This run uses the IHP SG13G2 PDK with a modified .lib file. The gates' delay, capacitance and power values were changed, so the results differ from those of the original IHP SG13G2. The other PDK files (.lef, .gds, wire RC) are unchanged.

**config.mk**
```make
export PLATFORM = ihp-sg13g2
export DESIGN_NAME = load_ctrl
export DESIGN_NICKNAME = d
export VERILOG_FILES = /design/src/rtl/load_ctrl_pkg.sv /design/src/rtl/load_phase_sel.sv /design/src/rtl/load_ctrl.sv
export SDC_FILE = /design/constraint.sdc
export NUM_CORES = 1
export LEC_CHECK = 0
export ABC_AREA = 1
export BUFFER_PORTS_ARGS = -buffer_cell sg13g2_buf_2
export CAP_MARGIN = 20
export CORE_AREA = 18 18 344 347
export DETAILED_ROUTE_END_ITERATION = 12
export DIE_AREA = 0 0 362 365
export LIB_FILES = /design/modified/sg13g2_stdcell_typ_1p20V_25C.lib
export SLEW_MARGIN = 20
export SYNTH_ARGS = -nofsm -noshare
export SYNTH_HDL_FRONTEND = slang
export SYNTH_SLANG_ARGS = --single-unit
```
**constraint.sdc**
```tcl
create_clock -name sclk -period 3.64 [get_ports sclk]
set_input_delay 0 -clock sclk [delete_from_list [all_inputs] [get_ports sclk]]
set_output_delay 0 -clock sclk [all_outputs]
set_load 0.01 [all_outputs]
```
**src/rtl/load_ctrl_pkg.sv**
```systemverilog
// rtl/load_ctrl_pkg.sv - shared state encoding and data-type codes for the load sequencer
// Contents: one-hot state codes driven onto the receiver's state bus, the
// index of the RECV bit (the receiver's tready enable), and the 2-bit
// data-type codes shared with the stream receiver.
package load_ctrl_pkg;

  typedef enum logic [5:0] {
    ST_IDLE  = 6'b000001,
    ST_RECV  = 6'b000010,
    ST_CMD   = 6'b000100,
    ST_CHECK = 6'b001000,
    ST_DONE  = 6'b010000,
    ST_ERR   = 6'b100000
  } state_t;

  localparam int RECV_BIT = 1;

  localparam logic [1:0] DT_FEATURE   = 2'b00;
  localparam logic [1:0] DT_WEIGHT    = 2'b01;
  localparam logic [1:0] DT_BIAS      = 2'b10;
  localparam logic [1:0] DT_LEAKYRELU = 2'b11;

  // Phase index -> receiver data-type code.
  function automatic logic [1:0] phase_dtype(input logic [1:0] phase);
    case (phase)
      2'd0:    phase_dtype = DT_FEATURE;
      2'd1:    phase_dtype = DT_WEIGHT;
      2'd2:    phase_dtype = DT_BIAS;
      default: phase_dtype = DT_LEAKYRELU;
    endcase
  endfunction

endpackage

```
**src/rtl/load_phase_sel.sv**
```systemverilog
// rtl/load_phase_sel.sv - priority picker for the next enabled load phase
// Ports:
//   en         effective per-phase enable (bit0 feature .. bit3 leakyrelu)
//   cur        current phase index, signed; -1 selects the first enabled phase
//   next_phase lowest enabled phase strictly above cur
//   none_left  no enabled phase above cur
module load_phase_sel (
  input  logic [3:0]        en,
  input  logic signed [2:0] cur,
  output logic [1:0]        next_phase,
  output logic              none_left
);

  // Scan from the top down so the last hit is the lowest qualifying phase.
  always_comb begin
    next_phase = 2'd0;
    none_left  = 1'b1;
    for (int i = 3; i >= 0; i--) begin
      if (en[i] && (i > int'(cur))) begin
        next_phase = 2'(i);
        none_left  = 1'b0;
      end
    end
  end

endmodule

```
**src/rtl/load_ctrl.sv**
```systemverilog
// rtl/load_ctrl.sv - DMA-to-stream receive sequencer over feature/weight/bias/leakyrelu phases
// Ports:
//   sclk, s_rst_n              clock, synchronous active-low reset
//   start, abort               run pulse (IDLE only), forced return to IDLE
//   phase_en, phase_addrN/lenN per-phase enable, source address, beat count
//   cmd_valid/ready/addr/len   MM2S read command handshake
//   data_type, state           receiver phase type and one-hot state
//   write_finish, rx_beat      receiver last-beat pulse and delivered-beat strobe
//   busy, done, err, err_phase status
module load_ctrl
  import load_ctrl_pkg::*;
#(
  parameter int ADDR_W = 32,
  parameter int LEN_W  = 16
) (
  input  logic              sclk,
  input  logic              s_rst_n,
  input  logic              start,
  input  logic              abort,
  input  logic [3:0]        phase_en,
  input  logic [ADDR_W-1:0] phase_addr0,
  input  logic [ADDR_W-1:0] phase_addr1,
  input  logic [ADDR_W-1:0] phase_addr2,
  input  logic [ADDR_W-1:0] phase_addr3,
  input  logic [LEN_W-1:0]  phase_len0,
  input  logic [LEN_W-1:0]  phase_len1,
  input  logic [LEN_W-1:0]  phase_len2,
  input  logic [LEN_W-1:0]  phase_len3,
  output logic              cmd_valid,
  input  logic              cmd_ready,
  output logic [ADDR_W-1:0] cmd_addr,
  output logic [LEN_W-1:0]  cmd_len,
  output logic [1:0]        data_type,
  output logic [5:0]        state,
  input  logic              write_finish,
  input  logic              rx_beat,
  output logic              busy,
  output logic              done,
  output logic              err,
  output logic [1:0]        err_phase
);

  state_t            st;
  logic [3:0]        en_q;
  logic [ADDR_W-1:0] addr_q [4];
  logic [LEN_W-1:0]  len_q  [4];
  logic [1:0]        cur;
  logic [LEN_W:0]    cnt;    // one spare bit so an overrun is visible

  logic [ADDR_W-1:0] addr_in [4];
  logic [LEN_W-1:0]  len_in  [4];
  logic [3:0]        start_en;
  logic [3:0]        sel_en;
  logic signed [2:0] sel_cur;
  logic [1:0]        sel_next;
  logic              sel_none;
  logic [ADDR_W-1:0] nxt_addr;
  logic [LEN_W-1:0]  nxt_len;
  logic [LEN_W:0]    cnt_nxt;
  logic [LEN_W:0]    len_cur;

  assign addr_in[0] = phase_addr0;
  assign addr_in[1] = phase_addr1;
  assign addr_in[2] = phase_addr2;
  assign addr_in[3] = phase_addr3;
  assign len_in[0]  = phase_len0;
  assign len_in[1]  = phase_len1;
  assign len_in[2]  = phase_len2;
  assign len_in[3]  = phase_len3;

  // A zero-length phase is treated as disabled.
  assign start_en = phase_en & {phase_len3 != '0, phase_len2 != '0,
                                phase_len1 != '0, phase_len0 != '0};

  // In IDLE the picker sees the live configuration (it is latched on the same
  // edge); afterwards it walks the latched enables from the current phase.
  assign sel_en   = (st == ST_IDLE) ? start_en : en_q;
  assign sel_cur  = (st == ST_IDLE) ? 3'sb111 : $signed({1'b0, cur});
  assign nxt_addr = (st == ST_IDLE) ? addr_in[sel_next] : addr_q[sel_next];
  assign nxt_len  = (st == ST_IDLE) ? len_in[sel_next]  : len_q[sel_next];
  assign cnt_nxt  = cnt + {{LEN_W{1'b0}}, rx_beat};
  assign len_cur  = {1'b0, len_q[cur]};
  assign state    = st;

  load_phase_sel u_sel (
    .en         (sel_en),
    .cur        (sel_cur),
    .next_phase (sel_next),
    .none_left  (sel_none)
  );

  always_ff @(posedge sclk) begin
    if (!s_rst_n) begin
      st        <= ST_IDLE;
      en_q      <= '0;
      addr_q    <= '{default: '0};
      len_q     <= '{default: '0};
      cur       <= 2'd0;
      cnt       <= '0;
      cmd_valid <= 1'b0;
      cmd_addr  <= '0;
      cmd_len   <= '0;
      data_type <= DT_FEATURE;
      busy      <= 1'b0;
      done      <= 1'b0;
      err       <= 1'b0;
      err_phase <= 2'd0;
    end else if (abort) begin
      st        <= ST_IDLE;
      cmd_valid <= 1'b0;
      busy      <= 1'b0;
      done      <= 1'b0;
      err       <= 1'b0;
    end else begin
      done <= 1'b0;
      case (st)
        ST_IDLE: begin
          if (start) begin
            en_q   <= start_en;
            addr_q <= addr_in;
            len_q  <= len_in;
            busy   <= 1'b1;
            if (sel_none) begin
              st <= ST_DONE;
            end else begin
              st        <= ST_CMD;
              cur       <= sel_next;
              data_type <= phase_dtype(sel_next);
              cmd_valid <= 1'b1;
              cmd_addr  <= nxt_addr;
              cmd_len   <= nxt_len;
              cnt       <= '0;
            end
          end
        end
        ST_CMD: begin
          if (cmd_ready) begin
            cmd_valid <= 1'b0;
            st        <= ST_RECV;
          end
        end
        ST_RECV: begin
          cnt <= cnt_nxt;
          if (write_finish) begin
            st <= ST_CHECK;
          end else if (cnt_nxt > len_cur) begin
            st        <= ST_ERR;
            err       <= 1'b1;
            err_phase <= cur;
          end
        end
        ST_CHECK: begin
          // rx_beat lags write_finish by one cycle, so the final beat lands here.
          cnt <= cnt_nxt;
          if (cnt_nxt != len_cur) begin
            st        <= ST_ERR;
            err       <= 1'b1;
            err_phase <= cur;
          end else if (sel_none) begin
            st <= ST_DONE;
          end else begin
            st        <= ST_CMD;
            cur       <= sel_next;
            data_type <= phase_dtype(sel_next);
            cmd_valid <= 1'b1;
            cmd_addr  <= nxt_addr;
            cmd_len   <= nxt_len;
            cnt       <= '0;
          end
        end
        ST_DONE: begin
          done <= 1'b1;
          busy <= 1'b0;
          st   <= ST_IDLE;
        end
        ST_ERR: begin
          // Held until abort.
        end
        default: st <= ST_IDLE;
      endcase
    end
  end

endmodule

```
**ihp-sg13g2_excerpts/config.mk**
```make
# Excerpt of ihp-sg13g2/config.mk
# The design's config.mk overrides what is set with ?=.
export DONT_USE_CELLS += \
sg13g2_lgcp_1 \
sg13g2_sighold \
sg13g2_slgcp_1 \
sg13g2_dfrbp_2
export IO_PLACER_V ?= Metal2
export IO_PLACER_H ?= Metal3
export CORE_MARGIN ?= 17.5
export PLACE_DENSITY ?= 0.65
export MIN_ROUTING_LAYER    ?= Metal2
export MAX_ROUTING_LAYER    ?= Metal5
```
**ihp-sg13g2_excerpts/tech.lef**
```lef
# Excerpt of ihp-sg13g2/lef/sg13g2_tech.lef
LAYER Metal2
  TYPE ROUTING ;
  DIRECTION VERTICAL ;
  PITCH 0.48 ;
  WIDTH 0.20 ;
END Metal2
LAYER Metal3
  TYPE ROUTING ;
  DIRECTION HORIZONTAL ;
  PITCH 0.42 ;
  WIDTH 0.20 ;
END Metal3
LAYER Metal4
  TYPE ROUTING ;
  DIRECTION VERTICAL ;
  PITCH 0.48 ;
  WIDTH 0.20 ;
END Metal4
LAYER Metal5
  TYPE ROUTING ;
  DIRECTION HORIZONTAL ;
  PITCH 0.42 ;
  WIDTH 0.20 ;
END Metal5
# Excerpt of ihp-sg13g2/lef/sg13g2_stdcell.lef
SITE CoreSite
  CLASS CORE ;
  SIZE 0.48 BY 3.78 ;
END CoreSite
```
**ihp-sg13g2_excerpts/setRC.tcl**
```tcl
# Excerpt of ihp-sg13g2/setRC.tcl
# kohm/um and pF/um, for estimates until the routed wires are extracted.
set_layer_rc -layer Metal2 -resistance 2.53519E-03 -capacitance 1.69121E-04
set_layer_rc -layer Metal3 -resistance 1.54329E-03 -capacitance 1.82832E-04
set_layer_rc -layer Metal4 -resistance 6.31424E-04 -capacitance 1.66454E-04
set_layer_rc -layer Metal5 -resistance 6.84051E-04 -capacitance 8.57431E-05
set_wire_rc -signal -resistance 2.07259E-03 -capacitance 1.73072E-04
set_wire_rc -clock -resistance 2.48603E-03 -capacitance 1.44812E-04
```
**ihp-sg13g2_excerpts/modified/cells.lib**
```liberty
/* Modified .lib (not the original IHP SG13G2 values) */
/* Excerpt of the modified library that the flow read. Cells: for some kinds of gate, the type with
   the most instances after synthesis of the first run. Some cells of the worst setup path after
   synthesis of the first run are included. Some of that path's arcs have their delay table, with
   only the index points near the path's slews and loads. The other tables are samples, cut to their
   first index points. Other cells, attributes and tables are omitted. */
/* /design/modified/sg13g2_stdcell_typ_1p20V_25C.lib (modified) */
library (sg13g2_stdcell_typ_1p20V_25C) {
  delay_model : table_lookup;
  capacitive_load_unit (1,pf);
  leakage_power_unit : "1pW";
  time_unit : "1ns";
  voltage_unit : "1V";
  nom_voltage : 1.2;
  power_lut_template (POWER_7x7ds1) {
    variable_1 : input_transition_time;
    variable_2 : total_output_net_capacitance;
  }
  lu_table_template (TIMING_DELAY_7x7ds1) {
    variable_1 : input_net_transition;
    variable_2 : total_output_net_capacitance;
  }
  power_lut_template (passive_POWER_7x1ds1) {
    variable_1 : input_transition_time;
  }
  cell (sg13g2_a21oi_1) {
    area : 9.072;
    cell_leakage_power : 69.831;
    pin (Y) {
      direction : "output";
      function : "!((A1*A2)+B1)";
      timing () {
        related_pin : "A1";
        timing_sense : negative_unate;
        timing_type : combinational;
        cell_rise (TIMING_DELAY_7x7ds1) {
          index_1 ("0.0186, 0.0966");
          index_2 ("0.001, 0.0234");
          values ( \
            "0.0450338, 0.171555", \
            "0.0697419, 0.202716" \
          );
        }
      }
    }
    pin (A1) {
      direction : "input";
      capacitance : 0.00322489;
      rise_capacitance : 0.00319493;
      fall_capacitance : 0.00325485;
    }
    pin (A2) {
      direction : "input";
      capacitance : 0.00326295;
      rise_capacitance : 0.00331253;
      fall_capacitance : 0.00321338;
    }
    pin (B1) {
      direction : "input";
      capacitance : 0.00307977;
      rise_capacitance : 0.00315522;
      fall_capacitance : 0.00300434;
    }
  }
  cell (sg13g2_buf_1) {
    area : 7.2576;
    cell_leakage_power : 80.5314;
    pin (X) {
      direction : "output";
      function : "A";
    }
    pin (A) {
      direction : "input";
      capacitance : 0.00176544;
      rise_capacitance : 0.00178833;
      fall_capacitance : 0.00174256;
    }
  }
  cell (sg13g2_buf_8) {
    area : 23.5872;
    pin (X) {
      direction : "output";
      function : "A";
      timing () {
        related_pin : "A";
        timing_sense : positive_unate;
        timing_type : combinational;
        cell_fall (TIMING_DELAY_7x7ds1) {
          index_1 ("0.0186, 0.0966");
          index_2 ("0.001, 0.1872");
          values ( \
            "0.0674537, 0.137585", \
            "0.107212, 0.178638" \
          );
        }
      }
    }
    pin (A) {
      direction : "input";
      capacitance : 0.00668131;
      rise_capacitance : 0.0067929;
      fall_capacitance : 0.00656972;
    }
  }
  cell (sg13g2_dfrbpq_1) {
    area : 48.9888;
    cell_leakage_power : 336.941;
    pin (Q) {
      direction : "output";
      function : "IQ";
      timing () {
        related_pin : "CLK";
        timing_sense : non_unate;
        timing_type : rising_edge;
        cell_rise (TIMING_DELAY_7x7ds1) {
          index_1 ("0.0186, 0.0966");
          index_2 ("0.001, 0.0234");
          values ( \
            "0.154749, 0.21934", \
            "0.191944, 0.257105" \
          );
        }
      }
    }
    pin (CLK) {
      direction : "input";
      capacitance : 0.00238192;
      rise_capacitance : 0.00255364;
      fall_capacitance : 0.00218159;
      internal_power () {
        rise_power (passive_POWER_7x1ds1) {
          index_1 ("0.0186, 0.0966, 0.174");
          values ( \
            "0.0125934, 0.012153, 0.0121831" \
          );
        }
      }
    }
    pin (D) {
      direction : "input";
      capacitance : 0.00122087;
      rise_capacitance : 0.0012122;
      fall_capacitance : 0.00122956;
    }
    pin (RESET_B) {
      direction : "input";
      capacitance : 0.00437453;
      rise_capacitance : 0.00438307;
      fall_capacitance : 0.00436741;
    }
    ff (IQ,IQN) {
      clear : "RESET_B'";
      clocked_on : "CLK";
      next_state : "D";
    }
  }
  cell (sg13g2_inv_1) {
    area : 5.4432;
    cell_leakage_power : 46.6224;
    pin (Y) {
      direction : "output";
      function : "!(A)";
      timing () {
        related_pin : "A";
        timing_sense : negative_unate;
        timing_type : combinational;
        cell_rise (TIMING_DELAY_7x7ds1) {
          index_1 ("0.0186, 0.0966, 0.174");
          index_2 ("0.001, 0.0234");
          values ( \
            "0.0146009, 0.0602768", \
            "0.0282817, 0.0904391", \
            "0.0351161, 0.114331" \
          );
        }
      }
    }
    pin (A) {
      direction : "input";
      capacitance : 0.00286745;
      rise_capacitance : 0.0029192;
      fall_capacitance : 0.00281571;
    }
  }
  cell (sg13g2_nand2_1) {
    area : 7.2576;
    cell_leakage_power : 52.8096;
    pin (Y) {
      direction : "output";
      function : "!(A*B)";
      internal_power () {
        related_pin : "B";
        rise_power (POWER_7x7ds1) {
          index_1 ("0.0186, 0.0966, 0.174");
          index_2 ("0.001, 0.0234, 0.039");
          values ( \
            "0.00326086, 0.00350749, 0.00346623", \
            "0.00300584, 0.00327993, 0.00328862", \
            "0.00320032, 0.00317684, 0.00323887" \
          );
        }
      }
    }
    pin (A) {
      direction : "input";
      capacitance : 0.00213559;
      rise_capacitance : 0.00216645;
      fall_capacitance : 0.00210472;
    }
    pin (B) {
      direction : "input";
      capacitance : 0.00220381;
      rise_capacitance : 0.00229106;
      fall_capacitance : 0.00211655;
    }
  }
  cell (sg13g2_nand2_2) {
    area : 10.8864;
    pin (Y) {
      direction : "output";
      function : "!(A*B)";
      timing () {
        related_pin : "A";
        timing_sense : negative_unate;
        timing_type : combinational;
        cell_fall (TIMING_DELAY_7x7ds1) {
          index_1 ("0.0186, 0.0966");
          index_2 ("0.001, 0.0468, 0.078");
          values ( \
            "0.0174882, 0.0809468, 0.122841", \
            "0.0306584, 0.107028, 0.14943" \
          );
        }
      }
    }
    pin (A) {
      direction : "input";
      capacitance : 0.0041378;
      rise_capacitance : 0.00420632;
      fall_capacitance : 0.00406928;
    }
    pin (B) {
      direction : "input";
      capacitance : 0.00422772;
      rise_capacitance : 0.00440471;
      fall_capacitance : 0.00405072;
    }
  }
  cell (sg13g2_nor2b_1) {
    area : 9.072;
    cell_leakage_power : 85.9703;
    pin (Y) {
      direction : "output";
      function : "!(A+!B_N)";
    }
    pin (A) {
      direction : "input";
      capacitance : 0.00301118;
      rise_capacitance : 0.0030873;
      fall_capacitance : 0.00293507;
    }
    pin (B_N) {
      direction : "input";
      capacitance : 0.00233391;
      rise_capacitance : 0.00236501;
      fall_capacitance : 0.00230281;
    }
  }
  cell (sg13g2_nor3_2) {
    area : 16.3296;
    pin (Y) {
      direction : "output";
      function : "!(A+B+C)";
      timing () {
        related_pin : "C";
        timing_sense : negative_unate;
        timing_type : combinational;
        cell_rise (TIMING_DELAY_7x7ds1) {
          index_1 ("0.0186, 0.0966, 0.174");
          index_2 ("0.001, 0.0468");
          values ( \
            "0.0277787, 0.152116", \
            "0.0417164, 0.169703", \
            "0.0502747, 0.188069" \
          );
        }
      }
    }
    pin (A) {
      direction : "input";
      capacitance : 0.00593248;
      rise_capacitance : 0.00586473;
      fall_capacitance : 0.00600023;
    }
    pin (B) {
      direction : "input";
      capacitance : 0.00592435;
      rise_capacitance : 0.00592265;
      fall_capacitance : 0.00592604;
    }
    pin (C) {
      direction : "input";
      capacitance : 0.00573901;
      rise_capacitance : 0.00591544;
      fall_capacitance : 0.00556256;
    }
  }
  cell (sg13g2_o21ai_1) {
    area : 9.072;
    cell_leakage_power : 79.7832;
    pin (Y) {
      direction : "output";
      function : "!((A1+A2)*B1)";
      timing () {
        related_pin : "A2";
        timing_sense : negative_unate;
        timing_type : combinational;
        cell_rise (TIMING_DELAY_7x7ds1) {
          index_1 ("0.0186, 0.0966, 0.174");
          index_2 ("0.001, 0.0234, 0.039");
          values ( \
            "0.0456174, 0.168764, 0.252514", \
            "0.06856, 0.196554, 0.280578", \
            "0.0846628, 0.2237, 0.308066" \
          );
        }
      }
      internal_power () {
        related_pin : "B1";
        rise_power (POWER_7x7ds1) {
          index_1 ("0.0186, 0.0966, 0.174");
          index_2 ("0.001, 0.0234, 0.039");
          values ( \
            "0.00236481, 0.00308194, 0.00307129", \
            "0.00215065, 0.00275236, 0.00280677", \
            "0.0023577, 0.00255036, 0.00274077" \
          );
        }
      }
    }
    pin (A1) {
      direction : "input";
      capacitance : 0.00273096;
      rise_capacitance : 0.00280599;
      fall_capacitance : 0.00265593;
    }
    pin (A2) {
      direction : "input";
      capacitance : 0.00270589;
      rise_capacitance : 0.00285731;
      fall_capacitance : 0.00255446;
    }
    pin (B1) {
      direction : "input";
      capacitance : 0.0025998;
      rise_capacitance : 0.00267269;
      fall_capacitance : 0.00252691;
    }
  }
  cell (sg13g2_tiehi) {
    area : 7.2576;
    cell_leakage_power : 74.9053;
    pin (L_HI) {
      direction : "output";
      function : "1";
    }
  }
  cell (sg13g2_xor2_1) {
    area : 14.5152;
    cell_leakage_power : 155.246;
    pin (X) {
      direction : "output";
      function : "(A^B)";
      timing () {
        related_pin : "A";
        timing_sense : non_unate;
        timing_type : combinational;
        cell_rise (TIMING_DELAY_7x7ds1) {
          index_1 ("0.0186, 0.0966, 0.174");
          index_2 ("0.001, 0.0234, 0.039");
          values ( \
            "0.0446319, 0.144907, 0.213585", \
            "0.0663781, 0.170063, 0.238965", \
            "0.079686, 0.191239, 0.260717" \
          );
        }
      }
    }
    pin (A) {
      direction : "input";
      capacitance : 0.00517074;
      rise_capacitance : 0.00523229;
      fall_capacitance : 0.00510919;
    }
    pin (B) {
      direction : "input";
      capacitance : 0.00462205;
      rise_capacitance : 0.00469509;
      fall_capacitance : 0.00454901;
    }
  }
}
```
The following results are with the modified .lib, not the original.
After elaboration in Yosys (flattened, before gate mapping)
Index checks and enable logic that the tools add are counted.

Reduce and logical (&&, ||, !) cells: 23. Bitwise operators: 6. Shifts and indexed selects: 0. Equal/unequal tests: 17. Mux-type cells: 72. Order comparisons: 7. Div/mod/pow operators: 0. $mul: 0. Add/sub/neg operators: 1.

Operator list (count): 32-bit two-way mux (8); 16-bit two-way mux (10); 32-bit binary-select mux with 2-bit select (2); 16-bit binary-select mux with 2-bit select (3); 17-bit two-way mux (4); 32-bit case mux with 2 select lines (1); 16-bit nonzero test (4); 17-bit case mux with 3 select lines (1); 16-bit case mux with 2 select lines (1); 6-bit two-way mux (5); 6-bit case mux with 5 select lines (1); 2-bit two-way mux (13); 4-bit AND reduction (5); 17-bit by 1-bit adder with 17-bit output (1); 17-bit by 16-bit greater-than comparator with 1-bit output (1); 17-bit by 16-bit inequality test with 1-bit output (1); 2-bit inequality test, second input constant (7); 1-bit two-way mux (13); 2-bit case mux with 2 select lines (3); 6-bit by 1-bit equality test with 1-bit output, second input constant (1); 6-bit by 2-bit equality test with 1-bit output, second input constant (1); 6-bit by 3-bit equality test with 1-bit output, second input constant (1); 6-bit by 4-bit equality test with 1-bit output, second input constant (1); 6-bit by 5-bit equality test with 1-bit output, second input constant (1); 25 further kinds (37).

Logic and storage cells: 146. Bits in writable memories: 0. Register bits after elaboration: 277. Bits in latches: 0. Output and inout bits: 62. Bits in read-only memories: 0. Memories: 0.

Longest topological paths before layout
Gate-level depths: netlist of the first run.

Word-level depth: 16. Gate-level depth with buffers: 31.

Modules after synthesis
Synthesis of the first run repeated with hierarchy kept, for this count alone.

Cells, all modules: 2213. Area total of the unflattened synthesis: 30770.2 um2.

Modules (own cells, without submodules): load_ctrl (area an instance 30635.9 um2, cells each 2198, times used 1); load_phase_sel (area an instance 134.3 um2, cells each 15, times used 1).

Worst setup path after synthesis of the first run
No wires, ideal clock.

Path type: register -> register. Start point: register cnt[2]. End point: register cnt[15]. Stages on the path, launching flop included: 27. Clock period less this slack: 1.573 ns. Setup slack: 2.067 ns. Library setup time: 0.111 ns. Arrival time: 1.462 ns. Path through: dfrbpq_1 -> buf_4 -> inv_2 -> nor3_2 -> nand4_1 -> buf_4 -> nor3_2 -> nand3_1 -> buf_4 -> nor2_2 -> nand3_1 -> buf_4 -> inv_4 -> nand4_1 -> xor2_1 -> o21ai_1 -> nor2_1 -> nand2_2 -> nand2_2 -> buf_8 -> nand2_2 -> nand2_2 -> buf_8 -> buf_16 -> o21ai_1 -> nand2_1 -> inv_1.

Word-level cells in the longest chain between the ends: 4.

RTL lines: from (decl) (line load_ctrl.sv:48) `logic [LEN_W:0] cnt;`; from (signal assigned) (line load_ctrl.sv:143) `cnt <= cnt_nxt;`; from (signal assigned) (line load_ctrl.sv:154) `cnt <= cnt_nxt;`; 17-bit by 1-bit adder with 17-bit output (*) (line load_ctrl.sv:81) `assign cnt_nxt = cnt + {{LEN_W{1'b0}}, rx_beat};`; 17-bit by 16-bit inequality test with 1-bit output / 17-bit two-way mux (equally long branches) (line load_ctrl.sv:155, load_ctrl.sv:159); 17-bit two-way mux (line load_ctrl.sv:155) `if (cnt_nxt != len_cur) begin`; 17-bit case mux with 3 select lines (*) (line load_ctrl.sv:116) `case (st)`.

Mark *: on every way between the ends. The rest lies on a longest branch, timed or not. A chain may end at the register's enable or synchronous reset.

Final worst setup path of the first run
Start point: register cur[0]. End point: register st[1], in the netlist state[1].

Word-level cells in the longest chain between the ends: 7.

RTL lines: from (decl) (line load_ctrl.sv:47) `logic [1:0] cur;`; from (signal assigned) (line load_ctrl.sv:127) `cur <= sel_next;`; from (signal assigned) (line load_ctrl.sv:163) `cur <= sel_next;`; 2-bit inverter with 3-bit output (not written as such) (*) (line load_ctrl.sv:82) `assign len_cur = {1'b0, len_q[cur]};`; 16-bit binary-select mux with 2-bit select (*) (line load_ctrl.sv:82); 16-bit two-way mux (not written as such) (*) (2 in a row) (line load_ctrl.sv:82); 17-bit by 16-bit greater-than comparator with 1-bit output / 17-bit by 16-bit inequality test with 1-bit output (equally long branches) (line load_ctrl.sv:146, load_ctrl.sv:155); 3-bit inequality test (no source line) / 6-bit two-way mux (equally long branches); 4-bit AND reduction (no source line) / 6-bit case mux with 5 select lines (equally long branches); to (signal assigned) (line load_ctrl.sv:145) `st <= ST_CHECK;`; to (signal assigned) (line load_ctrl.sv:147) `st <= ST_ERR;`; to (signal assigned) (line load_ctrl.sv:156) `st <= ST_ERR;`; to (decl) (line load_ctrl.sv:43) `state_t st;`.

Mark *: on every way between the ends. The rest lies on a longest branch, timed or not. The select of a mux whose other input is x is not followed.

Cells and area after synthesis of the first run, for the excerpt's cell types
Instances and area: nand2_1 (count 647, area of all instances 4695.7 um2); o21ai_1 (count 461, area of all instances 4182.2 um2); dfrbpq_1 (count 274, area of all instances 13422.9 um2); inv_1 (count 255, area of all instances 1388.0 um2); a21oi_1 (count 215, area of all instances 1950.5 um2); buf_1 (count 166, area of all instances 1204.8 um2); nor2b_1 (count 58, area of all instances 526.2 um2); buf_8 (count 13, area of all instances 306.6 um2); nand2_2 (count 7, area of all instances 76.2 um2); xor2_1 (count 3, area of all instances 43.5 um2); nor3_2 (count 2, area of all instances 32.7 um2); tiehi (count 1, area of all instances 7.3 um2); other types (16) (count 276, area of all instances 2652.4 um2); total (count 2378, area of all instances 30488.9 um2).

Cell delays on the worst setup path before layout of the first run
No wires, ideal clock.

Path type: register -> register. Clock arrival at the launching flip-flop: 0.0000 ns.

Arcs: dfrbpq_1 (arc CLK->Q, edge in and out rise->rise, input transition 0.0000 ns, fanout 1, load 0.0030 pF, cell delay 0.1517 ns, output arrival 0.1517 ns); buf_4 (arc A->X, edge in and out rise->rise, input transition 0.0246 ns, fanout 4, load 0.0127 pF, cell delay 0.0895 ns, output arrival 0.2411 ns); inv_2 (arc A->Y, edge in and out rise->fall, input transition 0.0326 ns, fanout 2, load 0.0080 pF, cell delay 0.0209 ns, output arrival 0.2621 ns); nor3_2 (arc B->Y, edge in and out fall->rise, input transition 0.0148 ns, fanout 2, load 0.0043 pF, cell delay 0.0470 ns, output arrival 0.3090 ns); nand4_1 (arc A->Y, edge in and out rise->fall, input transition 0.0389 ns, fanout 1, load 0.0028 pF, cell delay 0.0493 ns, output arrival 0.3583 ns); buf_4 (arc A->X, edge in and out fall->fall, input transition 0.0461 ns, fanout 3, load 0.0113 pF, cell delay 0.0886 ns, output arrival 0.4469 ns); nor3_2 (arc C->Y, edge in and out fall->rise, input transition 0.0266 ns, fanout 5, load 0.0141 pF, cell delay 0.0648 ns, output arrival 0.5117 ns); nand3_1 (arc A->Y, edge in and out rise->fall, input transition 0.0742 ns, fanout 1, load 0.0028 pF, cell delay 0.0463 ns, output arrival 0.5580 ns); buf_4 (arc A->X, edge in and out fall->fall, input transition 0.0362 ns, fanout 4, load 0.0120 pF, cell delay 0.0840 ns, output arrival 0.6421 ns); nor2_2 (arc B->Y, edge in and out fall->rise, input transition 0.0267 ns, fanout 3, load 0.0074 pF, cell delay 0.0319 ns, output arrival 0.6740 ns); nand3_1 (arc A->Y, edge in and out rise->fall, input transition 0.0298 ns, fanout 1, load 0.0028 pF, cell delay 0.0368 ns, output arrival 0.7108 ns); buf_4 (arc A->X, edge in and out fall->fall, input transition 0.0326 ns, fanout 4, load 0.0174 pF, cell delay 0.0862 ns, output arrival 0.7970 ns); (+3 left out); o21ai_1 (arc B1->Y, edge in and out fall->rise, input transition 0.0462 ns, fanout 2, load 0.0060 pF, cell delay 0.0417 ns, output arrival 1.0067 ns); nor2_1 (arc B->Y, edge in and out rise->fall, input transition 0.0751 ns, fanout 1, load 0.0041 pF, cell delay 0.0281 ns, output arrival 1.0348 ns); nand2_2 (arc A->Y, edge in and out fall->rise, input transition 0.0187 ns, fanout 3, load 0.0096 pF, cell delay 0.0207 ns, output arrival 1.0555 ns); nand2_2 (arc A->Y, edge in and out rise->fall, input transition 0.0203 ns, fanout 1, load 0.0066 pF, cell delay 0.0255 ns, output arrival 1.0810 ns); buf_8 (arc A->X, edge in and out fall->fall, input transition 0.0329 ns, fanout 5, load 0.0145 pF, cell delay 0.0798 ns, output arrival 1.1609 ns); nand2_2 (arc A->Y, edge in and out fall->rise, input transition 0.0231 ns, fanout 2, load 0.0064 pF, cell delay 0.0185 ns, output arrival 1.1794 ns); nand2_2 (arc A->Y, edge in and out rise->fall, input transition 0.0218 ns, fanout 1, load 0.0066 pF, cell delay 0.0258 ns, output arrival 1.2052 ns); buf_8 (arc A->X, edge in and out fall->fall, input transition 0.0274 ns, fanout 6, load 0.0258 pF, cell delay 0.0813 ns, output arrival 1.2865 ns); buf_16 (arc A->X, edge in and out fall->fall, input transition 0.0273 ns, fanout 10, load 0.0255 pF, cell delay 0.0766 ns, output arrival 1.3632 ns); o21ai_1 (arc A2->Y, edge in and out fall->rise, input transition 0.0226 ns, fanout 1, load 0.0022 pF, cell delay 0.0532 ns, output arrival 1.4164 ns); nand2_1 (arc A->Y, edge in and out rise->fall, input transition 0.0466 ns, fanout 1, load 0.0028 pF, cell delay 0.0293 ns, output arrival 1.4457 ns); inv_1 (arc A->Y, edge in and out fall->rise, input transition 0.0246 ns, fanout 1, load 0.0012 pF, cell delay 0.0161 ns, output arrival 1.4618 ns).

Arrival time: 1.4618 ns. Required time: 3.5286 ns. Setup slack: 2.0668 ns.

The following results are with the modified .lib, not the original.
==> results of run 1 <==
-- critical path: cells and delay by family, from the launching register on --
family                 cells  cell delay, ps
buffers and inverters      6            1290
AND/OR/NAND/NOR           26             740
flip-flops                 1             180
-- kinds of logic after synthesis --
kind of cell / count (synthesis) / share of synthesized area [%]
xor gates and xnor gates: 5 / 0.238
other: 1 / 0.0238
AOI/OAI and AO/OA: 686 / 20.5
buffers and inverters: 461 / 10.7
and+or+nand+nor: 951 / 24.6
DFF: 274 / 44.0
-- cell usage after synthesis, types with 14 or more instances --
master | n | area (um2)
nand2_1 | 647 | 4700
o21ai_1 | 461 | 4180
dfrbpq_1 | 274 | 13400
inv_1 | 255 | 1390
a21oi_1 | 215 | 1950
buf_1 | 166 | 1200
nand3_1 | 138 | 1250
nor2b_1 | 58 | 526
nor2_1 | 30 | 218
nand2b_1 | 26 | 236
nor4_1 | 17 | 185
buf_2 | 16 | 145
nand4_1 | 14 | 152
-- layout make-up --
class	instances	area (um2)
clock buffers	50	2270
inverters	258	1410
multi-input cells	1642	13800
flip-flops and latches	274	13400
repair buffers	725	7600
tie cells	274	1990
fillers	6750	65300
-- power groups by stage --
stage                     sequential (uW)  combinational, uW  clock [uW]
after floorplan                      5150               1250           0
after global placement               5150               1850           0
after detailed placement             5150               1860           0
after CTS                            5120               2070        4000
after global routing                 5130               2310        4120
final                                5120               2090        3960
-- stage by stage --
step | power [uW] | util [%]
detailed placement | 7010 | 33.0
global placement | 7000 | 33.0
CTS | 11200 | 38.3
floorplan | 6400 | -
global route | 11600 | 38.3
finish | 11200 | 38.3
-- final timing paths --
check                               start                      end  slack [ps]
setup / recovery      cur[0]$_SDFFE_PN0P_    state[1]$_SDFFE_PP0P_        1310
hold / removal    addr_q[94]$_SDFFE_PN0P_  addr_q[94]$_SDFFE_PN0P_         270
setup reg to reg      cur[0]$_SDFFE_PN0P_    state[1]$_SDFFE_PP0P_        1310
hold reg to reg   addr_q[94]$_SDFFE_PN0P_  addr_q[94]$_SDFFE_PN0P_         270
-- placed cells by master, fill, tap and decap left out, types with 26 or more instances in the layout --
master         count
nor2b_1           58
nand3_1          138
nand2_1          647
buf_2            265
buf_1            255
nor2_1            30
a21oi_1          215
inv_1            255
nand2b_1          26
tiehi            274
dlygate4sd3_1    205
dfrbpq_1         274
o21ai_1          461
buf_16            50
-- registers in the layout (all words and copies together), names as in the netlist, 2 cells and up --
register	cells
addr_q	128
len_q	64
cmd_addr	32
cnt	17
cmd_len	16
state	6
en_q	3
err_phase	2
-- per-layer routing --
layer / vias to the layer above / track usage (%) / part of all wire [%]
Metal1: 9318 / - / -
Metal2: 8006 / 17.0 / 44
Metal3: 351 / 15.6 / 53
Metal4: 10 / 0.255 / 2.7
Metal5: - / 0 / 0.041
==> flow_metrics.py, run 1 <==
metrics = {
    "final_layout": {
        "final_cells": 3223,
        "diodes": 0,
        "fin_area_mm2": 0.0405,
        "drive_above_1_share_pct": 10.2,
        "synthToLayoutAreaGrowth_pct": 32.9,
        "layout.nets": 3422,
    },
    "pwr": {
        "p_comb_share_pct": 18.7,
        "swShare_pct": 17.8,
        "peakVddDrop_uv": 12800,
        "powerDensity_mw_per_mm2": 276,
        "p_switching_uw": 1990,
        "internal-power_uw": 9180,
        "p_clk_share_pct": 35.5,
        "sequentialPowerShare_pct": 45.8,
        "power.leakage_uw": 5.24,
    },
    "hold_path": {
        "worst_hold_path.num_cells": 2,
        "hold_class": "register to register",
    },
    "setup_path": {
        "crit_path_max_fanout": 8,
        "required_ps": 3800,
        "cp-start-kind": "register",
        "critPathSlowestCell": "dlygate4sd3_1",
        "crit_top_cell": "nand2_1",
        "r2r_cells": 32,
        "arrival_ps": 2490,
        "worstSetupPathType": "register to register",
        "max_stage_delay_ps": 390,
        "cp-end-kind": "register",
    },
    "cts": {
        "cts-root-buf": "buf_16",
        "htreeDepth": 3,
        "holdBufCountCts": 205,
        "cts_tree": "done",
        "cts.sinks": 274,
        "post-cts-setup-buffers": 0,
        "cts_buffer_depth": 3,
        "clkLatencyLatePin_ps": 280,
        "cts_resized": 0,
        "cts_buffers": 44,
        "clk_pin_slew_ps": 30,
    },
    "global_route": {
        "grtUsageTotal_pct": 8.19,
        "grt_pass1_wl_um": 126000,
        "grt_max_degree": 9,
        "antenna_found_initial": 0,
        "grt_pass1_vias": 18000,
        "grt_overflow": 0,
    },
    "logic_synthesis": {
        "syn_area_per_cell_um2": 12.8,
        "synth-seq-cells": 274,
        "yosys_warnings": 1,
        "synth_cell_types": 28,
        "seq_area_frac_synth_pct": 44.0,
        "synth_ff_type": "dfrbpq_1",
        "syn-instance-count": 2378,
        "synthesis.area_mm2": 0.0305,
    },
    "sta": {
        "period_share_pct": 64.0,
        "finalCriticalPeriod_ps": 2330,
        "rsz0062_at_grt": "false",
        "drv_slew": 0,
        "finalClockSkew_ps": 8.99,
        "slew_headroom_pct": 87.8,
        "setup_viol": 0,
        "tightest_slew_ps": 306,
        "max_freq_mhz": 429,
        "setup_slack_ps": 1310,
        "drv_fanout": 0,
        "tns_ps": 0,
        "hold_viol": 0,
        "hold_ws_ps": 266,
    },
    "placement": {
        "dpl.hpwl_um": 65000,
        "port_buffers": 264,
        "place_area_mm2": 0.0349,
        "place_ws_ps": 1370,
        "numPlacedInstances": 2968,
        "place_congestion": 0.605,
    },
    "route": {
        "post-route-drc-count": 0,
        "ant_nets": 0,
        "drt-total-wl_um": 83700,
        "drt_iter0_drc": 898,
        "first_pass_iters": 5,
        "via_count": 17700,
        "wl_metal3_um": 44300,
        "viasPerCell": 5.49,
        "wl_metal2_um": 37200,
        "metal4_length_um": 2220,
        "wire_per_inst_um": 26.0,
    },
    "floorplanning": {
        "tap_cells": 0,
        "die_x_um": 362,
        "fp.coreArea_mm2": 0.106,
        "ios": 265,
        "initial_core_util_pct": 28.8,
        "rows": 86,
        "die_h_um": 365,
        "dieArea_mm2": 0.132,
    },
    "run_status": {
        "outcome": "finished, final reports clean",
    },
    "run": {
        "maxCapViolCount": 0,
    },
}
No activity file was read; power rests on OpenSTA's default activity.
==> run 2, diff against run 1 <==
--- a/config.mk
+++ b/config.mk
@@ -5,12 +5,12 @@
 export SDC_FILE = /design/constraint.sdc
 export NUM_CORES = 1
 export LEC_CHECK = 0
-export ABC_AREA = 1
+export ABC_AREA = 0
 export BUFFER_PORTS_ARGS = -buffer_cell sg13g2_buf_2
 export CAP_MARGIN = 20
-export CORE_AREA = 18 18 344 347
+export CORE_AREA = 18 18 351 354
 export DETAILED_ROUTE_END_ITERATION = 12
-export DIE_AREA = 0 0 362 365
+export DIE_AREA = 0 0 369 372
 export LIB_FILES = /design/modified/sg13g2_stdcell_typ_1p20V_25C.lib
 export SLEW_MARGIN = 20
 export SYNTH_ARGS = -nofsm -noshare
==> constraint.sdc (replaced) <==
create_clock -name sclk -period 2.15 [get_ports sclk]
set_input_delay 0 -clock sclk [delete_from_list [all_inputs] [get_ports sclk]]
set_output_delay 0 -clock sclk [all_outputs]
set_load 0.01 [all_outputs]
The following results are with the modified .lib, not the original.
==> run 2 against run 1 <==
The flow now finishes with violations (setup timing). Power grew 73%. Flip-flop and latch count is the same. First-iteration DRC count shrank 9.5%. Via count shrank 6.8%. Register-to-register slack lost 1300 ps. Critical path type is now input port to register. Critical endpoint is now cmd_addr[9]$_SDFFE_PN0P_. Largest power group unchanged. Highest routed layer unchanged.
==> flow_metrics.py, run 2 <==
metrics = {
    "route": {
        "first_pass_iters": 5,
        "post-route-drc-count": 0,
        "via_count": 16500,
        "viasPerCell": 5.75,
        "drt_iter0_drc": 813,
        "wire_per_inst_um": 31.0,
        "drt-total-wl_um": 89000,
        "ant_nets": 0,
    },
    "hold_path": {
        "worst_hold_path.num_cells": 3,
        "hold_class": "input port to register",
    },
    "floorplanning": {
        "die_x_um": 369,
        "die_h_um": 372,
        "tap_cells": 0,
        "ios": 265,
        "initial_core_util_pct": 28.8,
        "fp.coreArea_mm2": 0.111,
        "rows": 88,
        "dieArea_mm2": 0.137,
    },
    "setup_path": {
        "cp.depth": 16,
        "crit_path_max_fanout": 8,
        "arrival_ps": 2310,
        "max_stage_delay_ps": 410,
        "r2r_cells": 12,
        "critPathTopFamily": "buffers and inverters",
        "worstSetupPathType": "input port to register",
        "critPathSlowestCell": "dlygate4sd3_1",
        "crit_buf_inv": 7,
        "required_ps": 2310,
        "path_cells": "dlygate4sd3_1, buf_2, nor4_1, nand4_1, buf_2, a21o_1, a22oi_1, buf_2, buf_2, buf_2, buf_2, nand3b_1, o21ai_1, a22oi_1, and4_1, mux2_1",
        "cp-end-kind": "register",
        "cp-start-kind": "input port",
        "crit_top_cell": "buf_2",
    },
    "pwr": {
        "power.leakage_uw": 5.54,
        "powerDensity_mw_per_mm2": 451,
        "peakVddDrop_uv": 8760,
    },
    "final_layout": {
        "diodes": 0,
        "top_regs": "addr_q (128), len_q (64), cmd_addr (32)",
        "largest_reg_flops": 128,
        "final_cells": 2870,
        "fin_area_mm2": 0.0429,
        "layout.nets": 3069,
        "drive_above_1_share_pct": 15.2,
        "final_common_cell": "buf_2",
        "top_register": "addr_q",
        "synthToLayoutAreaGrowth_pct": 34.9,
        "fill_cells": 6884,
        "layout_common_cells": "buf_2, tiehi, dfrbpq_1",
        "finish.utilization_pct": 38.8,
    },
    "logic_synthesis": {
        "synth_cell_types": 35,
        "yosys.area.top_type_share_pct": 42.2,
        "ys_top_cells_by_count": "dfrbpq_1, and2_1, mux2_1, nand2_1, buf_1",
        "seq_area_frac_synth_pct": 42.2,
        "yosys_warnings": 1,
        "synth-seq-cells": 274,
        "yosys-top-cells-area": "dfrbpq_1, mux2_1, and2_1",
        "synthesis.area_mm2": 0.0318,
        "syn_area_per_cell_um2": 16.6,
        "synth_most_common_cell": "dfrbpq_1",
        "synth_ff_type": "dfrbpq_1",
        "syn-instance-count": 1911,
        "synth_top_cell_by_area": "dfrbpq_1",
    },
    "run_status": {
        "outcome": "finished, violations left",
        "violations": "setup timing",
    },
    "sta": {
        "drv_slew": 0,
        "drv_fanout": 0,
        "max_freq_mhz": 464,
        "setup_slack_ps": -3.90,
        "finalCriticalPeriod_ps": 2150,
        "tightest_slew_ps": 277,
        "slew_headroom_pct": 88.9,
        "setup_viol": 3,
        "rsz0062_at_grt": "true",
        "hold_viol": 0,
        "period_share_pct": 100,
        "finalClockSkew_ps": 6.92,
    },
    "cts": {
        "cts.sinks": 274,
        "clkLatencyLatePin_ps": 280,
        "cts-root-buf": "buf_16",
        "cts_buffers": 44,
        "cts_buffer_depth": 3,
        "htreeDepth": 3,
        "cts_tree": "done",
        "clk_pin_slew_ps": 30,
    },
    "placement": {
        "port_buffers": 264,
        "place_ws_ps": -371,
        "place_congestion": 0.565,
        "dpl.hpwl_um": 70400,
        "place_area_mm2": 0.0369,
        "numPlacedInstances": 2608,
    },
    "global_route": {
        "antenna_found_initial": 0,
        "grtUsageTotal_pct": 8.25,
        "grt_pass1_wl_um": 129000,
        "grt_pass1_vias": 17000,
        "grt_max_degree": 9,
        "grt_overflow": 0,
    },
    "run": {
        "maxCapViolCount": 0,
    },
}
-- run 2: cell types whose count changed in the layout (fill, tap and decap cells not counted), moves of 96 or more --
cell,delta
nand2_1,-425
o21ai_1,-344
and2_1,+262
mux2_1,+247
inv_1,-226
a21oi_1,-186
buf_2,+96
-- run 2: power breakdown --
group,switching [uW],internal [uW]
Combinational,1570,2550
Clock,1530,5200
Sequential,133,8360
Total,3240,16100
-- run 2: logic make-up (layout without fill, tap and decap cells) --
| kind of cell | after synthesis | in the layout | share of synthesized area (%) |
|---|---|---|---|
| DFF | 274 | 274 | 42.2 |
| other | 1 | 274 | 0.0228 |
| AOI/OAI and AO/OA | 237 | 237 | 7.56 |
| and+or+nand+nor | 875 | 875 | 25.8 |
| muxes | 264 | 264 | 16.1 |
| xor gates and xnor gates | 25 | 25 | 1.14 |
| buffers and inverters | 235 | 921 | 7.12 |
-- run 2: cell type report --
class                           instances  area [um2]  area share (%)
Tie cell                              274        1990            4.63
Sequential cell                       274       13400            31.3
Multi-Input combinational cell       1401       16100            37.6
Timing Repair Buffer                  842        8960            20.9
Inverter                               29         158           0.368
Clock buffer                           50        2270            5.28
-- run 2: per-stage QoR --
step | power (uW) | TNS (ps) | hold WS [ps]
2_1_floorplan | 11000 | 0 | 76.8
3_3_place_gp | 12200 | -10380 | 159
3_5_place_dp | 12200 | -16600 | 156
4_1_cts | 19300 | -36.8 | 2.49
5_1_grt | 19900 | -2830 | 14.3
6_report | 19400 | -11.1 | 56.7
-- run 2: repair_timing --
| action | in CTS | in global routing |
|---|---|---|
| pin swaps | 2 | 12 |
| gates cloned | 0 | 0 |
| endpoints found under the setup margin | 70 | 60 |
| setup buffers | 4 | 11 |
| hold endpoints to repair | 203 | 0 |
| resized for setup | 24 | 28 |
| hold buffers | 198 | 0 |
-- run 2: metal layers --
metal	part of all wire, %	wire [um]	track usage, %
Metal3	47	42100	14.2
Metal4	3.5	3120	0.182
Metal5	0.063	56	0
Metal2	49	43700	19.1
-- run 2: worst min-delay path, stage by stage --
cell,delay [ps]
buf_2,100
mux2_1,140
and2_1,60
-- run 2: worst paths after layout --
path                        from                        to  slack (ps)
min                phase_len2[8]    len_q[24]$_SDFFE_PN0P_          60
max                phase_len1[7]  cmd_addr[9]$_SDFFE_PN0P_          -4
max reg2reg  cur[0]$_SDFFE_PN0P_  cmd_len[12]$_SDFFE_PN0P_          -4
min reg2reg     err$_SDFFE_PP0P_          err$_SDFFE_PP0P_         280
==> run 3, diff against run 2 <==
--- a/config.mk
+++ b/config.mk
@@ -5,12 +5,12 @@
 export SDC_FILE = /design/constraint.sdc
 export NUM_CORES = 1
 export LEC_CHECK = 0
-export ABC_AREA = 0
+export ABC_AREA = 1
 export BUFFER_PORTS_ARGS = -buffer_cell sg13g2_buf_2
 export CAP_MARGIN = 20
-export CORE_AREA = 18 18 351 354
+export CORE_AREA = 18 18 344 347
 export DETAILED_ROUTE_END_ITERATION = 12
-export DIE_AREA = 0 0 369 372
+export DIE_AREA = 0 0 362 365
 export LIB_FILES = /design/modified/sg13g2_stdcell_typ_1p20V_25C.lib
 export SLEW_MARGIN = 20
 export SYNTH_ARGS = -nofsm -noshare
The following results are with the modified .lib, not the original.
==> run 3 against run 2 <==
The run now ends clean. Worst hold slack improved by 14 ps. Clock skew increased by 0.72 ps. Power decreased by 1.9%. Sequential share of layout area increased by 1.7 points. Highest routed layer unchanged.
==> flow_metrics.py, run 3 (synthesis gave the netlist of run 1 again) <==
metrics = {
    "run_status": {
        "outcome": "finished, final reports clean",
    },
    "global_route": {
        "grt_max_degree": 9,
        "antenna_found_initial": 0,
        "grt_pass1_vias": 18200,
        "grt_pass1_wl_um": 127000,
        "grtUsageTotal_pct": 8.31,
        "grt_overflow": 0,
    },
    "setup_path": {
        "crit_top_cell": "nand2_2",
        "worstSetupPathType": "input port to register",
        "cp-start-kind": "input port",
        "cp-end-kind": "register",
        "critPathSlowestCell": "dlygate4sd3_1",
        "crit_path_max_fanout": 8,
        "max_stage_delay_ps": 390,
        "path_cells": "dlygate4sd3_1, buf_2, nand2_2, nor3_2, nand4_1, nor3_2, nand3_1, nor2_2, nand3_1, inv_4, nand2_2, xnor2_1, nor2_2, nor2_1, nor2b_1, nand2_2, nand2_2, nand2_2, inv_2, buf_2, buf_1, o21ai_1, nor2b_1",
        "arrival_ps": 2070,
        "required_ps": 2310,
    },
    "cts": {
        "post-cts-setup-buffers": 0,
        "cts_buffer_depth": 3,
        "cts_buffers": 44,
        "cts-root-buf": "buf_16",
        "cts.sinks": 274,
        "cts_tree": "done",
        "clk_pin_slew_ps": 30,
        "htreeDepth": 3,
        "clkLatencyLatePin_ps": 280,
    },
    "sta": {
        "finalClockSkew_ps": 7.64,
        "hold_viol": 0,
        "max_freq_mhz": 523,
        "tns_ps": 0,
        "drv_slew": 0,
        "slew_headroom_pct": 89.0,
        "tightest_slew_ps": 275,
        "finalCriticalPeriod_ps": 1910,
        "setup_viol": 0,
        "period_share_pct": 88.9,
        "rsz0062_at_grt": "false",
        "drv_fanout": 0,
    },
    "final_layout": {
        "layout.nets": 3441,
        "layout_common_cells": "nand2_1, o21ai_1, buf_2",
        "diodes": 0,
        "drive_above_1_share_pct": 10.8,
        "top_regs": "addr_q (128), len_q (64), cmd_addr (32)",
        "fin_area_mm2": 0.0407,
        "finish.utilization_pct": 38.4,
        "synthToLayoutAreaGrowth_pct": 33.4,
        "final_common_cell": "nand2_1",
        "top_register": "addr_q",
        "largest_reg_flops": 128,
    },
    "route": {
        "drt-total-wl_um": 84800,
        "via_count": 17700,
        "post-route-drc-count": 0,
        "ant_nets": 0,
        "drt_iter0_drc": 804,
        "wire_per_inst_um": 26.2,
        "viasPerCell": 5.46,
        "first_pass_iters": 6,
    },
    "pwr": {
        "peakVddDrop_uv": 13300,
        "power.leakage_uw": 5.22,
        "powerDensity_mw_per_mm2": 467,
    },
    "floorplanning": {
        "dieArea_mm2": 0.132,
        "die_x_um": 362,
        "die_h_um": 365,
        "rows": 86,
        "ios": 265,
        "tap_cells": 0,
        "initial_core_util_pct": 28.8,
        "fp.coreArea_mm2": 0.106,
    },
    "placement": {
        "place_congestion": 0.592,
        "place_area_mm2": 0.0351,
        "port_buffers": 264,
        "dpl.hpwl_um": 66000,
    },
    "run": {
        "maxCapViolCount": 0,
    },
    "hold_path": {
        "hold_class": "input port to register",
    },
}
==> run 3: cell count changes in the layout (fill, tap and decap cells not counted), sizes merged, moves of 52 or more <==
cell,before,now
o21ai,117,461
nand3b,95,2
nor2b,6,58
and2,263,0
nand2,222,654
and4,52,0
mux2,247,0
buf,694,592
a21oi,30,215
inv,29,259
==> run 3: critical path: cells and delay by family <==
| kind | cells | cell delay (ps) |
|---|---|---|
| buffers and inverters | 6 | 970 |
| and+or+nand+nor | 15 | 910 |
| xor gates and xnor gates | 1 | 100 |
| AOI/OAI and AO/OA | 1 | 70 |
==> run 3: report_power, final <==
group | switching (uW) | internal (uW)
registers | 125 | 8550
clock network | 1520 | 5200
logic | 1750 | 1830
==> run 3: path summary, 6_finish.rpt <==
path,start,to,slack (ps),cells past startpoint
worst max register to register,cnt[2]$_SDFFE_PN0P_,cmd_addr[2]$_SDFFE_PN0P_,270,21
worst min register to register,addr_q[49]$_SDFFE_PN0P_,addr_q[49]$_SDFFE_PN0P_,270,2
worst max-delay path,rx_beat,cmd_addr[2]$_SDFFE_PN0P_,240,23
worst min-delay path,phase_en[0],state[4]$_SDFFE_PP0P_,70,6
==> run 3: stage by stage <==
stage                     total power [uW]  cells  worst slack, ps  hold slack (ps)
after detailed placement             11900   2990              198              175
after CTS                            19000   3243              197             23.5
final                                19000   3243              239             71.2
after global placement               11900   2990              231              173
after floorplan                      10800   2651              577             72.0
after global routing                 19600   3243             16.0             65.1
==> run 3: metal layers <==
metal | vias up | GRT usage, % | routed length, um
Metal2 | 7989 | 17.3 | 37900
Metal3 | 351 | 15.7 | 44400
Metal4 | 6 | 0.371 | 2480
Metal5 | - | 0 | 60
Metal1 | 9360 | - | -
==> run 3: area by class of cell <==
type	instances	area [um2]
Tie cell	274	1990
Clock buffer	50	2270
Clock inverter	1	5.44
Timing Repair Buffer	744	7750
Multi-Input combinational cell	1642	13800
Sequential cell	274	13400
Inverter	258	1410
Fill cell	6741	65100
==> run 3: repair_timing <==
action	CTS	global route
endpoints found under the hold margin	259	0
resized for setup	0	1
endpoints found under the setup margin	0	3
hold buffers	202	0
